[src/rtl/apb_cmd_master.sv]
// APB3 initiator: converts a command stream into single APB transfers with one response per command.
// Handles wait states, slave errors and an optional ACCESS-phase timeout.
module apb_cmd_master #(
  parameter int unsigned ADDR_W  = 40,
  parameter int unsigned TIMEOUT = 255,
  parameter int unsigned TO_W    = 8
) (
  input  logic              clk,
  input  logic              reset_n,
  input  logic              cmd_valid,
  output logic              cmd_ready,
  input  logic              cmd_write,
  input  logic [ADDR_W-1:0] cmd_addr,
  input  logic [31:0]       cmd_wdata,
  output logic              rsp_valid,
  input  logic              rsp_ready,
  output logic [31:0]       rsp_rdata,
  output logic              rsp_err,
  output logic              rsp_timeout,
  output logic              psel,
  output logic              penable,
  output logic [ADDR_W-1:0] paddr,
  output logic              pwrite,
  output logic [31:0]       pwdata,
  input  logic [31:0]       prdata,
  input  logic              pready,
  input  logic              pslverr,
  output logic              busy
);

  typedef enum logic [1:0] {
    S_IDLE,
    S_SETUP,
    S_ACCESS,
    S_RESP
  } state_t;

  localparam bit              TO_EN   = (TIMEOUT != 0);
  localparam logic [TO_W-1:0] TO_LAST = TO_EN ? TO_W'(TIMEOUT - 1) : '0;

  state_t            state, state_n;
  logic [TO_W-1:0]   cnt, cnt_n;
  logic [ADDR_W-1:0] paddr_n;
  logic              pwrite_n, psel_n, penable_n;
  logic [31:0]       pwdata_n, rsp_rdata_n;
  logic              rsp_valid_n, rsp_err_n, rsp_timeout_n, busy_n;

  // Byte-lane bits of the command address never reach the bus.
  logic unused_addr_lsb;
  assign unused_addr_lsb = ^cmd_addr[1:0];

  assign cmd_ready = (state == S_IDLE) && reset_n;

  always_comb begin
    state_n       = state;
    cnt_n         = cnt;
    paddr_n       = paddr;
    pwrite_n      = pwrite;
    pwdata_n      = pwdata;
    psel_n        = psel;
    penable_n     = penable;
    rsp_valid_n   = rsp_valid;
    rsp_rdata_n   = rsp_rdata;
    rsp_err_n     = rsp_err;
    rsp_timeout_n = rsp_timeout;

    unique case (state)
      S_IDLE: begin
        if (cmd_valid) begin
          paddr_n   = {cmd_addr[ADDR_W-1:2], 2'b00};
          pwrite_n  = cmd_write;
          pwdata_n  = cmd_write ? cmd_wdata : '0;
          psel_n    = 1'b1;
          penable_n = 1'b0;
          state_n   = S_SETUP;
        end
      end
      S_SETUP: begin
        penable_n = 1'b1;
        cnt_n     = '0;
        state_n   = S_ACCESS;
      end
      S_ACCESS: begin
        // Completion is checked first so a pready on the limit cycle wins over the abort.
        if (pready) begin
          psel_n        = 1'b0;
          penable_n     = 1'b0;
          rsp_valid_n   = 1'b1;
          rsp_err_n     = pslverr;
          rsp_timeout_n = 1'b0;
          rsp_rdata_n   = pwrite ? '0 : prdata;
          state_n       = S_RESP;
        end else if (TO_EN && (cnt == TO_LAST)) begin
          psel_n        = 1'b0;
          penable_n     = 1'b0;
          rsp_valid_n   = 1'b1;
          rsp_err_n     = 1'b1;
          rsp_timeout_n = 1'b1;
          rsp_rdata_n   = '0;
          state_n       = S_RESP;
        end else if (cnt != '1) begin
          cnt_n = cnt + 1'b1;
        end
      end
      S_RESP: begin
        if (rsp_ready) begin
          rsp_valid_n = 1'b0;
          state_n     = S_IDLE;
        end
      end
      default: state_n = S_IDLE;
    endcase

    busy_n = (state_n != S_IDLE);
  end

  always_ff @(posedge clk or negedge reset_n) begin
    if (!reset_n) begin
      state       <= S_IDLE;
      cnt         <= '0;
      paddr       <= '0;
      pwrite      <= 1'b0;
      pwdata      <= '0;
      psel        <= 1'b0;
      penable     <= 1'b0;
      rsp_valid   <= 1'b0;
      rsp_rdata   <= '0;
      rsp_err     <= 1'b0;
      rsp_timeout <= 1'b0;
      busy        <= 1'b0;
    end else begin
      state       <= state_n;
      cnt         <= cnt_n;
      paddr       <= paddr_n;
      pwrite      <= pwrite_n;
      pwdata      <= pwdata_n;
      psel        <= psel_n;
      penable     <= penable_n;
      rsp_valid   <= rsp_valid_n;
      rsp_rdata   <= rsp_rdata_n;
      rsp_err     <= rsp_err_n;
      rsp_timeout <= rsp_timeout_n;
      busy        <= busy_n;
    end
  end

endmodule

[config.mk]
export PLATFORM = ihp-sg13g2
export DESIGN_NAME = apb_cmd_master
export DESIGN_NICKNAME = d
export VERILOG_FILES = /design/src/rtl/apb_cmd_master.sv
export SDC_FILE = /design/constraint.sdc
export NUM_CORES = 1
export LEC_CHECK = 0
export BUFFER_PORTS_ARGS = -buffer_cell sg13g2_buf_4
export CAP_MARGIN = 25
export CORE_MARGIN = 20
export CORE_UTILIZATION = 53
export DETAILED_ROUTE_END_ITERATION = 16
export GPL_ROUTABILITY_DRIVEN = 0
export GPL_TIMING_DRIVEN = 1
export MAX_ROUTING_LAYER = Metal4
export PLACE_DENSITY = 0.93
export SLEW_MARGIN = 20
export SYNTH_ARGS = -nofsm -noshare
export SYNTH_HDL_FRONTEND = slang
export SYNTH_SLANG_ARGS = --single-unit
[constraint.sdc]
create_clock -name clk -period 1.81 [get_ports clk]
set_clock_uncertainty 0.15 [all_clocks]
set_input_delay 0.0905 -clock clk [delete_from_list [all_inputs] [get_ports clk]]
set_output_delay 0.0905 -clock clk [all_outputs]
set_load 0.005 [all_outputs]
[Word-level counts from Yosys, hierarchy flattened]
Index checks and enable logic that the tools add are counted.
W data, S select, Z words.
Cells by class
  eq/ne operators: 11
  $add $sub $neg: 1
  multiplexer cells: 25
  reduce and logical (&&, ||, !) cells: 14
Operators with widths (count)
  $mux W32: 4
  $mux W8: 3
  $pmux W8 S2: 1
  $ne A2 B2 Y1 const B: 5
  $reduce_bool A2 Y1: 5
  $mux W1: 9
  $reduce_and A3 Y1: 3
  $add A8 B1 Y8 const B: 1
  $eq A8 B8 Y1 const B: 1
  $mux W2: 4
  $ne A8 B8 Y1 const B: 1
  $pmux W2 S4: 1
  $eq A2 B2 Y1 const B: 2
  $pmux W1 S2: 2
  $reduce_and A2 Y1: 2
  $reduce_and A4 Y1: 1
  $ne A3 B3 Y1 const B: 1
  $pmux W1 S3: 1
  $reduce_bool A3 Y1: 1
  $eq A2 B1 Y1 const B: 1
  $logic_not A2 Y1: 1
  $logic_and A1 B1 Y1: 1
Storage, ports and cells
  output and inout bits: 112
  logic and storage cells: 63
  bits in registers: 119
  input port bits: 111

[Logic depth before layout (Yosys ltp)]
Gate-level depths: netlist of run 1.
  depth in word-level cells: 5
  depth in mapped cells: 8
  mapped depth without buffers: 4

[Least setup slack after synthesis of run 1]
Ideal clock, no wire load.
  path type: flip-flop to flip-flop
  start: register cnt[6]
  end: register rsp_rdata[17]
  path slack: 0.636 ns
  setup time: 0.119 ns
  path buffers: 2
  period minus slack after synthesis: 1.174 ns
  data required time: 1.541 ns
  data arrival time: 0.905 ns
  stages on the path, launching flop included: 7
  cell sequence: dfrbpq_1 -> nand4_1 -> nor3_2 -> o21ai_1 -> buf_4 -> buf_8 -> a21o_1
Between the ends
  cells in the longest elaborated chain, start to end: 3
RTL lines
  from (decl): line 42  | logic [TO_W-1:0] cnt, cnt_n;
  from (signal assigned): line 133  | cnt <= cnt_n;
  $eq A8 B8 Y1: line 93  | end else if (TO_EN && (cnt == TO_LAST)) begin
  $reduce_bool A2 Y1 (no source line)
  $reduce_and A2 Y1 (no source line)
  to (signal assigned): line 140  | rsp_rdata <= rsp_rdata_n;
  to (decl): line 17  | output logic [31:0] rsp_rdata,
Every way passes these cells.
A chain may end at the register's enable or synchronous reset.

[Worst setup path in the final report of run 1]
  start: register state[1]
  end: register pwdata[29]
Between the ends
  cells in the longest elaborated chain, start to end: 2
RTL lines
  from (decl): line 41  | state_t state, state_n;
  from (signal assigned): line 132  | state <= state_n;
  $logic_not A2 Y1: line 67  | unique case (state)
  $reduce_and A2 Y1 (no source line)
  to (signal assigned): line 136  | pwdata <= pwdata_n;
  to (decl): line 24  | output logic [31:0] pwdata,
Every way passes these cells.

==> impl_metrics.env, run 1 <==
export IMPL_die_h_um=171.0
export IMPL_diodes=0
export IMPL_routed_via_count=5650
export IMPL_ys_types=27
export IMPL_cts_tree="done"
export IMPL_port_buffer_count=218
export IMPL_synth_cells=420
export IMPL_antenna_found_initial=0
export IMPL_cts_repair_resized=0
export IMPL_yosysTopAreaCellShare=0.6411
export IMPL_boundaryPins=223
export IMPL_clk_root_buffer_cell="buf_4"
export IMPL_fanout_violations=1
export IMPL_cellLeakagePower_nw=272.0
export IMPL_required_ns=1.96
export IMPL_wl_per_cell_um=40.85
export IMPL_start_util=0.5584
export IMPL_clockBufferDepth=3
export IMPL_fin_area_um2=15370
export IMPL_area_growth_synth_to_final_pct=69.01
export IMPL_grt_pass1_wl_um=50080
export IMPL_violations="fanout limit"
export IMPL_seqCellArea_um2=5830
export IMPL_powerDensity_nw_per_um2=717.1
export IMPL_numCtsBuffers=49
export IMPL_peakVddDrop_mv=20.93
export IMPL_drt_iter0_drc=488
export IMPL_worstSetupPathType="reg2reg"
export IMPL_tightestPinTransition_ns=0.2727
export IMPL_hold_violations=0
export IMPL_synth_seq_cells=119
export IMPL_viasPerCell=6.555
export IMPL_rows=33
export IMPL_timing_fmax_ghz=0.5847
export IMPL_yosys_warnings=1
export IMPL_drc=0
export IMPL_fillers=271
export IMPL_wirelength_um=35220
export IMPL_hpwl_um=18260
export IMPL_slew_headroom=0.8912
export IMPL_grt_max_degree=17
export IMPL_synth_area_leader_cell="dfrbpq_1"
export IMPL_drv_slew=0
export IMPL_rsz0062_at_grt="false"
export IMPL_fin_nets=966
export IMPL_multi_input_area_um2=2825
export IMPL_drtPass1Iterations=4
export IMPL_start_kind="flip-flop"
export IMPL_insertion_delay_ns=0.43
export IMPL_synth_area_um2=9094
export IMPL_clkTransAtPathRegs_ns=0.04
export IMPL_drive_gt1_frac=0.3225
export IMPL_hold_path_class="in2reg"
export IMPL_grt_util_all_layers=0.2240
export IMPL_fin_crit_ns=1.710
export IMPL_fp_coreArea_um2=16290
export IMPL_period_share=0.9449
export IMPL_dieArea_um2=29240
export IMPL_htree_levels=5
export IMPL_finalSetupViolations=0
export IMPL_tap_cell_count=0
export IMPL_grt_overflow=0
export IMPL_grt_pass1_vias=5571
export IMPL_ant_nets=0
export IMPL_cp_end_kind="flip-flop"
export IMPL_crit_fanout=8
export IMPL_setup_tns_ns=0
export IMPL_cts_sinks=119
export IMPL_cap_violations=0
export IMPL_ys_top_cells_by_area="dfrbpq_1 (64%), mux2_1 (8.4%), nand2_1 (5.5%), a21o_1 (4.7%), and2_1 (3.9%)"
export IMPL_status="finished with violations"
export IMPL_avgSynthCellArea_um2=21.65
export IMPL_arrival_ns=1.86
export IMPL_ys_seq_area_frac=0.6411
export IMPL_die_w_um=171.0
export IMPL_post_dp_cell_area_um2=12330
==> cells in the mapped netlist <==
| library cell | instances |
|---|---|
| a21o_1 | 34 |
| a21oi_1 | 8 |
| a22oi_1 | 5 |
| and2_1 | 39 |
| and3_1 | 3 |
| and4_2 | 1 |
| buf_1 | 7 |
| buf_2 | 3 |
| buf_4 | 12 |
| buf_8 | 6 |
| dfrbpq_1 | 119 |
| inv_1 | 7 |
| mux2_1 | 42 |
| nand2_1 | 69 |
| nand2b_1 | 4 |
| nand3_1 | 5 |
| nand3b_1 | 1 |
| nand4_1 | 3 |
| nor2_1 | 5 |
| nor2_2 | 1 |
| nor2b_1 | 1 |
| nor3_1 | 1 |
| nor3_2 | 1 |
| nor4_1 | 2 |
| o21ai_1 | 39 |
| or2_2 | 1 |
| tielo | 1 |
==> cells by family after synthesis <==
family                 Yosys count  synth area share
AO/OA/AOI/OAI                   86            0.1003
buffers and inverters           35           0.04749
flip-flops                     119            0.6411
multiplexers                    42           0.08380
other                            1         0.0007981
AND/OR/NAND/NOR                137            0.1265
==> critical path, stage by stage, from the launching register on <==
cell and delay (ns):
dfrbpq_1 0.24, nor2_1 0.24, nand2_1 0.28, buf_2 0.19, o21ai_1 0.11, dlygate4sd3_1 0.39
==> cell usage in the layout (no fill, tap or decap), types with 4 or more instances in the layout <==
cell type,count
a22oi_1,5
dlygate4sd3_1,130
inv_1,16
buf_4,251
buf_1,56
buf_8,16
a21oi_1,8
buf_2,7
o21ai_1,39
nor2_1,5
dfrbpq_1,119
nand2b_1,4
nand2_1,69
nand3_1,5
a21o_1,34
and2_1,39
mux2_1,42
==> flip-flops by register name, summed over array words and instances, names as in the netlist <==
name and flops:
busy 1, cnt 8, paddr 38, penable 1, psel 1, pwdata 32, pwrite 1, rsp_err 1
rsp_rdata 32, rsp_timeout 1, rsp_valid 1, state 2
==> report_power, final <==
group	total, mW	internal [mW]	switching, mW
sequential	5.60	5.03	0.573
clock	2.29	1.33	0.957
combinational	3.13	1.83	1.31
total	11.0	8.18	2.84
==> worst paths after layout <==
check / startpoint / to / slack (ns) / cells past startpoint
worst min-delay path: cmd_wdata[1] / pwdata[1]$_DFFE_PN0P_ / 0.08 / 4
worst min register to register: pwdata[4]$_DFFE_PN0P_ / pwdata[4]$_DFFE_PN0P_ / 0.16 / 2
worst max-delay path: state[1]$_DFF_PN0_ / pwdata[29]$_DFFE_PN0P_ / 0.1 / 5
worst max register to register: state[1]$_DFF_PN0_ / pwdata[29]$_DFFE_PN0P_ / 0.1 / 5
min in group asynchronous: reset_n / cnt[6]$_DFFE_PN0P_ / 0.27 / 3
max in group asynchronous: reset_n / pwdata[4]$_DFFE_PN0P_ / 0.81 / 4
==> area by class of cell <==
class,count,area share
flip-flops and latches,119,0.3793
repair buffers,411,0.3746
multi-input cells,265,0.1838
clock buffers,49,0.05572
clock inverters,9,0.003187
inverters,7,0.002479
tie cells,2,0.0009444
==> through the flow <==
| step | cells | setup WS (ns) | total power, mW | hold slack (ns) | util |
|---|---|---|---|---|---|
| after floorplan | 421 | 0.6357 | 6.443 | 0.03751 | - |
| after global placement | 672 | 0.3585 | 7.987 | 0.1138 | 0.7568 |
| after detailed placement | 672 | 0.3310 | 8.142 | 0.1182 | 0.7568 |
| after CTS | 860 | 0.1656 | 10.49 | 0.05896 | 0.9427 |
| after global routing | 862 | 0.01765 | 11.35 | 0.04398 | 0.9437 |
| final | 862 | 0.09975 | 11.02 | 0.07974 | 0.9437 |
==> routing by layer <==
layer	wire length, um	up-vias	global-route usage
Metal1	-	2394	-
Metal2	18840	2848	0.4522
Metal3	12660	408	0.1977
Metal4	3712	0	0.03015
Metal5	0	-	-
==> timing repair <==
item / in CTS / in global routing
setup buffers: 0 / 2
endpoints found under the hold margin: 141 / 0
endpoints found under the setup margin: 0 / 3
hold buffers: 130 / 0
Note: power is estimated with default switching activity, not from simulation.
==> run 2: changes to the inputs <==
--- a/config.mk
+++ b/config.mk
@@ -5,10 +5,12 @@
 export SDC_FILE = /design/constraint.sdc
 export NUM_CORES = 1
 export LEC_CHECK = 0
+export ABC_AREA = 1
 export BUFFER_PORTS_ARGS = -buffer_cell sg13g2_buf_4
 export CAP_MARGIN = 25
 export CORE_MARGIN = 20
 export CORE_UTILIZATION = 53
+export CTS_CLUSTER_SIZE = 5
 export DETAILED_ROUTE_END_ITERATION = 16
 export GPL_ROUTABILITY_DRIVEN = 0
 export GPL_TIMING_DRIVEN = 1
==> run 2 against run 1 <==
  * Global-route usage down 0.48 points
  * Core utilization fell by 1.3 points
  * The run ends with fanout limit, setup timing unresolved
  * Via count up 6.6%
  * Final cell count grew 7.5%
  * Wire length is 5.5% higher
  * Cell area is 2.0% higher
  * Critical endpoint is now pwrite$_DFFE_PN0P_
  * First-iteration DRC count rose by 38%
  * Combinational power increased by 15%
  * Fmax down 8.0%
  * Sequential share of layout area down 0.75 points
  * Clock power about the same
==> impl_metrics.env, run 2 <==
export IMPL_status="finished with violations"
export IMPL_violations="fanout limit, setup timing"
export IMPL_wirelength_um=37140
export IMPL_p_int_mw=8.460
export IMPL_synthMuxAreaShare=0.07541
export IMPL_avgSynthCellArea_um2=19.37
export IMPL_fillers=292
export IMPL_hold_violations=0
export IMPL_layout_commonest_cell="buf_4"
export IMPL_final_core_util=0.9312
export IMPL_synth_compound_area_frac=0.07303
export IMPL_grt_max_degree=17
export IMPL_htree_levels=5
export IMPL_drtPass1Iterations=7
export IMPL_combPwrFrac=0.312
export IMPL_clk_root_buffer_cell="buf_4"
export IMPL_die_h_um=171.3
export IMPL_yosysTopAreaCellShare=0.6376
export IMPL_cap_violations=0
export IMPL_grt_util_all_layers=0.2193
export IMPL_numCtsBuffers=49
export IMPL_most_common_layout_cells="buf_4 (251), dlygate4sd3_1 (146), nand2_1 (123)"
export IMPL_rows=34
export IMPL_hold_path_class="in2reg"
export IMPL_wl_per_cell_um=40.07
export IMPL_yosys_area_share_simple=0.1423
export IMPL_drt_iter0_drc=671
export IMPL_port_buffer_count=218
export IMPL_yosysMostFrequentCell="nand2_1"
export IMPL_clkTransAtPathRegs_ns=0.05
export IMPL_synth_seq_cells=119
export IMPL_synth_cells=472
export IMPL_drc=0
export IMPL_timing_fmax_ghz=0.5380
export IMPL_layout_setup_ws_ns=-0.04867
export IMPL_clockBufferDepth=3
export IMPL_die_w_um=171.3
export IMPL_boundaryPins=223
export IMPL_synth_ff_type="dfrbpq_1"
export IMPL_start_kind="flip-flop"
export IMPL_cts_tree="done"
export IMPL_tightestPinTransition_ns=0.2905
export IMPL_ys_seq_area_frac=0.6376
export IMPL_synth_area_um2=9143
export IMPL_area_growth_synth_to_final_pct=71.52
export IMPL_powerDensity_nw_per_um2=734.6
export IMPL_diodes=0
export IMPL_fin_crit_ns=1.859
export IMPL_ys_types=23
export IMPL_reg_largest_list="paddr (38), pwdata (32), rsp_rdata (32)"
export IMPL_yosys_warnings=1
export IMPL_min_from="prdata[8]"
export IMPL_grt_overflow=0
export IMPL_drv_slew=0
export IMPL_pwr_share_clk=0.199
export IMPL_hpwl_um=18310
export IMPL_fin_total_pwr_mw=11.52
export IMPL_crit_fanout=6
export IMPL_p_switching_mw=3.060
export IMPL_p_seq_frac=0.490
export IMPL_reg2reg_from="state[0]$_DFF_PN0_"
export IMPL_peakVddDrop_mv=7.164
export IMPL_synth_xor_xnor_area_share=0
export IMPL_arrival_ns=2.03
export IMPL_rsz0062_at_grt="true"
export IMPL_synthTopCellsByCount="nand2_1 (124), dfrbpq_1 (119), o21ai_1 (69)"
export IMPL_routed_via_count=6023
export IMPL_regMostFlops="paddr"
export IMPL_drive_gt1_frac=0.3193
export IMPL_viasPerCell=6.497
export IMPL_worstSetupPathType="reg2reg"
export IMPL_grt_pass1_wl_um=49270
export IMPL_fanout_violations=1
export IMPL_synth_comb_area_leader="simple AND/OR/NAND/NOR gates"
export IMPL_largest_register_ffs=38
export IMPL_critPathLaunch="state[0]$_DFF_PN0_"
export IMPL_cts_sinks=119
export IMPL_ys_top_cells_by_area="dfrbpq_1 (64%), nand2_1 (9.8%), mux2_1 (7.5%), o21ai_1 (6.8%), inv_1 (2.7%)"
export IMPL_cellLeakagePower_nw=290.9
export IMPL_fin_nets=1031
export IMPL_tap_cell_count=0
export IMPL_ant_nets=0
export IMPL_insertion_delay_ns=0.44
export IMPL_start_util=0.5429
export IMPL_antenna_found_initial=0
export IMPL_seqCellArea_um2=5830
export IMPL_grt_pass1_vias=5777
export IMPL_period_share=1.027
export IMPL_p_sw_frac=0.2656
export IMPL_cp_end_kind="flip-flop"
export IMPL_multi_input_area_um2=2662
export IMPL_required_ns=1.98
export IMPL_finalSetupViolations=5
export IMPL_slew_headroom=0.8841
export IMPL_synth_area_leader_cell="dfrbpq_1"
export IMPL_fp_coreArea_um2=16840
export IMPL_dieArea_um2=29360
-- run 2: per-layer routing --
| metal | wire (um) | global-route usage |
|---|---|---|
| Metal5 | 0 | - |
| Metal4 | 4900 | 0.02832 |
| Metal3 | 14940 | 0.2148 |
| Metal2 | 17300 | 0.4160 |
-- run 2: logic make-up (layout without fill, tap and decap cells) --
| kind of cell | after synthesis | in the layout |
|---|---|---|
| multiplexers | 38 | 38 |
| buffers and inverters | 74 | 528 |
| AO/OA/AOI/OAI | 73 | 73 |
| AND/OR/NAND/NOR | 167 | 167 |
| other | 1 | 2 |
| flip-flops | 119 | 119 |
-- run 2: stage by stage --
stage / worst slack (ns) / instance area [um2] / setup TNS [ns] / hold slack, ns / cells
6_report: -0.04867 / 15680 / -0.06833 / 0.07087 / 927
5_1_grt: -0.1468 / 15680 / -0.9401 / 0.04815 / 927
2_1_floorplan: 0.7460 / 9150 / 0 / 0.03751 / 473
3_5_place_dp: 0.4300 / 12370 / 0 / 0.1159 / 721
4_1_cts: 0.02771 / 15660 / 0 / 0.06537 / 925
3_3_place_gp: 0.4848 / 12370 / 0 / 0.1143 / 721
-- run 2: area by class of cell --
type / instances / area share
clock inverter: 9 / 0.003124
tie: 2 / 0.0009256
multi-input combinational: 278 / 0.1697
timing repair buffer: 422 / 0.3830
inverter: 48 / 0.01689
clock buffer: 49 / 0.05461
sequential: 119 / 0.3717
-- run 2: repair_timing --
action / 4_1_cts / 5_1_grt
hold buffers: 146 / 0
endpoints found under the setup margin: 0 / 27
gates resized for setup: 0 / 3
hold endpoints to repair: 129 / 0
setup buffers: 0 / 2
-- run 2: worst paths after layout --
kind / to / slack (ns) / cells after the start
min reg2reg: rsp_rdata[25]$_DFFE_PN0P_ / 0.15 / 2
max reg2reg: pwrite$_DFFE_PN0P_ / -0.05 / 7
max in group asynchronous: paddr[16]$_DFFE_PN0P_ / 0.73 / 5
max: pwrite$_DFFE_PN0P_ / -0.05 / 7
min: rsp_rdata[8]$_DFFE_PN0P_ / 0.07 / 4
min in group asynchronous: pwdata[16]$_DFFE_PN0P_ / 0.11 / 2
-- run 2: worst max-delay path, cell delays in order (launching register included) --
cell	delay, ns
dfrbpq_1	0.23
nor2_2	0.12
nand2_2	0.13
inv_2	0.08
nand2_2	0.13
dlygate4sd3_1	0.45
o21ai_1	0.06
dlygate4sd3_1	0.40
-- run 2: power groups by stage --
stage	combinational [mW]	clock (mW)	sequential [mW]
finish	3.59	2.29	5.64
global route	3.78	2.40	5.70
CTS	3.26	2.14	5.51
detailed placement	2.74	0	5.53
global placement	2.64	0	5.48
floorplan	1.10	0	5.42
==> run 3: changes to the inputs <==
--- a/config.mk
+++ b/config.mk
@@ -8,14 +8,16 @@
 export ABC_AREA = 1
 export BUFFER_PORTS_ARGS = -buffer_cell sg13g2_buf_4
 export CAP_MARGIN = 25
+export CELL_PAD_IN_SITES_DETAIL_PLACEMENT = 0
+export CELL_PAD_IN_SITES_GLOBAL_PLACEMENT = 1
 export CORE_MARGIN = 20
-export CORE_UTILIZATION = 53
+export CORE_UTILIZATION = 42
 export CTS_CLUSTER_SIZE = 5
 export DETAILED_ROUTE_END_ITERATION = 16
 export GPL_ROUTABILITY_DRIVEN = 0
 export GPL_TIMING_DRIVEN = 1
 export MAX_ROUTING_LAYER = Metal4
-export PLACE_DENSITY = 0.93
+export PLACE_DENSITY = 0.94
 export SLEW_MARGIN = 20
 export SYNTH_ARGS = -nofsm -noshare
 export SYNTH_HDL_FRONTEND = slang
==> run 3 against run 2 <==
  * The flow finishes with violations (fanout limit)
  * Sequential cell count stayed put
  * Sequential share of layout area is 0.88 points lower
  * Register-to-register slack better by 0.07 ns
  * Clock power is 62% higher
  * Combinational power is 8.9% lower
  * Fmax is 4.2% higher
  * Cell area is 2.4% higher
  * Non-clock buffer count is 15 lower
  * Critical path type unchanged
  * Largest power group unchanged
==> impl_metrics.env, run 3 (synthesis gave the netlist of run 2 again) <==
export IMPL_rows=38
export IMPL_cap_violations=0
export IMPL_reg2reg_from="state[0]$_DFF_PN0_"
export IMPL_htree_levels=5
export IMPL_status="finished with violations"
export IMPL_combPwrFrac=0.260
export IMPL_ant_nets=0
export IMPL_critPathLaunch="state[0]$_DFF_PN0_"
export IMPL_grt_pass1_wl_um=44500
export IMPL_grt_max_degree=17
export IMPL_tightestPinTransition_ns=0.2922
export IMPL_grt_util_all_layers=0.1580
export IMPL_p_switching_mw=2.896
export IMPL_routed_via_count=5251
export IMPL_hold_violations=0
export IMPL_drt_iter0_drc=324
export IMPL_fin_crit_ns=1.784
export IMPL_crit_fanout=7
export IMPL_drc=0
export IMPL_p_seq_frac=0.445
export IMPL_pwr_share_clk=0.295
export IMPL_seqCellArea_um2=5830
export IMPL_die_h_um=187.5
export IMPL_layout_setup_ws_ns=0.02605
export IMPL_p_int_mw=9.647
export IMPL_hpwl_um=17970
export IMPL_port_buffer_count=218
export IMPL_boundaryPins=223
export IMPL_numCtsBuffers=49
export IMPL_arrival_ns=1.87
export IMPL_fin_nets=1016
export IMPL_cts_tree="done"
export IMPL_grt_pass1_vias=5537
export IMPL_drtPass1Iterations=4
export IMPL_worstSetupPathType="reg2reg"
export IMPL_cellLeakagePower_nw=528.9
export IMPL_dieArea_um2=35170
export IMPL_regMostFlops="paddr"
export IMPL_p_sw_frac=0.2309
export IMPL_required_ns=1.89
export IMPL_wl_per_cell_um=33.23
export IMPL_period_share=0.9856
export IMPL_die_w_um=187.5
export IMPL_drv_slew=0
export IMPL_powerDensity_nw_per_um2=780.9
export IMPL_timing_fmax_ghz=0.5606
export IMPL_start_kind="flip-flop"
export IMPL_clk_root_buffer_cell="buf_8"
export IMPL_drive_gt1_frac=0.3147
export IMPL_fp_coreArea_um2=21170
export IMPL_wirelength_um=30310
export IMPL_insertion_delay_ns=0.36
export IMPL_peakVddDrop_mv=11.23
export IMPL_cts_sinks=119
export IMPL_place_ws_ns=0.4092
export IMPL_cp_end_kind="flip-flop"
export IMPL_violations="fanout limit"
export IMPL_fillers=731
export IMPL_finalSetupViolations=0
export IMPL_multi_input_area_um2=2662
export IMPL_area_growth_synth_to_final_pct=75.69
export IMPL_hold_path_class="in2reg"
export IMPL_fanout_violations=1
export IMPL_most_common_layout_cells="buf_4 (218), dlygate4sd3_1 (132), nand2_1 (123)"
export IMPL_largest_register_ffs=38
export IMPL_min_from="prdata[7]"
export IMPL_clkTransAtPathRegs_ns=0.02
export IMPL_tap_cell_count=0
export IMPL_slew_headroom=0.8835
export IMPL_clockBufferDepth=3
export IMPL_antenna_found_initial=0
export IMPL_fin_total_pwr_mw=12.54
export IMPL_reg_largest_list="paddr (38), pwdata (32), rsp_rdata (32)"
export IMPL_layout_commonest_cell="buf_4"
export IMPL_start_util=0.4319
export IMPL_diodes=0
export IMPL_grt_overflow=0
export IMPL_viasPerCell=5.758
[run 3: timing repair]
action / in CTS / in global routing
gates resized for setup: 0 / 2
hold endpoints to repair: 141 / 0
endpoints found under the setup margin: 0 / 6
hold buffers: 132 / 0
setup buffers: 0 / 0
[run 3: layer usage]
metal / vias up / GRT usage / wire length [um]
Metal5: - / - / 0
Metal4: 0 / 0.01589 / 1909
Metal3: 226 / 0.1638 / 12460
Metal2: 2537 / 0.2926 / 15930
Metal1: 2488 / - / -
[run 3: path summary, 6_finish.rpt]
kind / endpoint / slack (ns) / cells past startpoint
worst max-delay path: pwdata[23]$_DFFE_PN0P_ / 0.03 / 8
worst min-delay path: rsp_rdata[7]$_DFFE_PN0P_ / 0.14 / 4
worst max register to register: pwdata[23]$_DFFE_PN0P_ / 0.03 / 8
worst min register to register: rsp_rdata[6]$_DFFE_PN0P_ / 0.14 / 2
max in group asynchronous: paddr[37]$_DFFE_PN0P_ / 0.73 / 4
min in group asynchronous: pwdata[11]$_DFFE_PN0P_ / 0.36 / 3
[run 3: power groups by stage]
stage	clock network (mW)	logic, mW	registers, mW
6_report	3.70	3.27	5.58
4_1_cts	3.67	3.11	5.51
5_1_grt	3.86	3.49	5.65
3_3_place_gp	0	2.65	5.49
3_5_place_dp	0	2.71	5.51
2_1_floorplan	0	1.10	5.42
[run 3: final cells by class]
type / instances / share of cell area
inverters: 48 / 0.01649
clock buffers: 49 / 0.09364
clock inverters: 9 / 0.003050
multi-input cells: 278 / 0.1657
tie cells: 2 / 0.0009036
flip-flops and latches: 119 / 0.3629
repair buffers: 407 / 0.3573
[run 3: critical path, stage by stage (launching register included)]
cell and delay [ns]:
dfrbpq_1 0.23, nor2_2 0.09, nand2_2 0.08, buf_1 0.17
buf_2 0.18, buf_1 0.16, nand2_1 0.10, o21ai_1 0.08
dlygate4sd3_1 0.42
[run 3: per-stage QoR]
| step | setup TNS [ns] | cell area [um2] | cells | hold WS [ns] | util |
|---|---|---|---|---|---|
| 3_3_place_gp | 0 | 12350 | 722 | 0.1161 | 0.5834 |
| 5_1_grt | -0.004547 | 16060 | 912 | 0.1007 | 0.7589 |
| 6_report | 0 | 16060 | 912 | 0.1380 | 0.7589 |
| 4_1_cts | 0 | 16060 | 912 | 0.1159 | 0.7586 |
| 2_1_floorplan | 0 | 9150 | 473 | 0.03751 | - |
| 3_5_place_dp | 0 | 12350 | 722 | 0.1191 | 0.5834 |
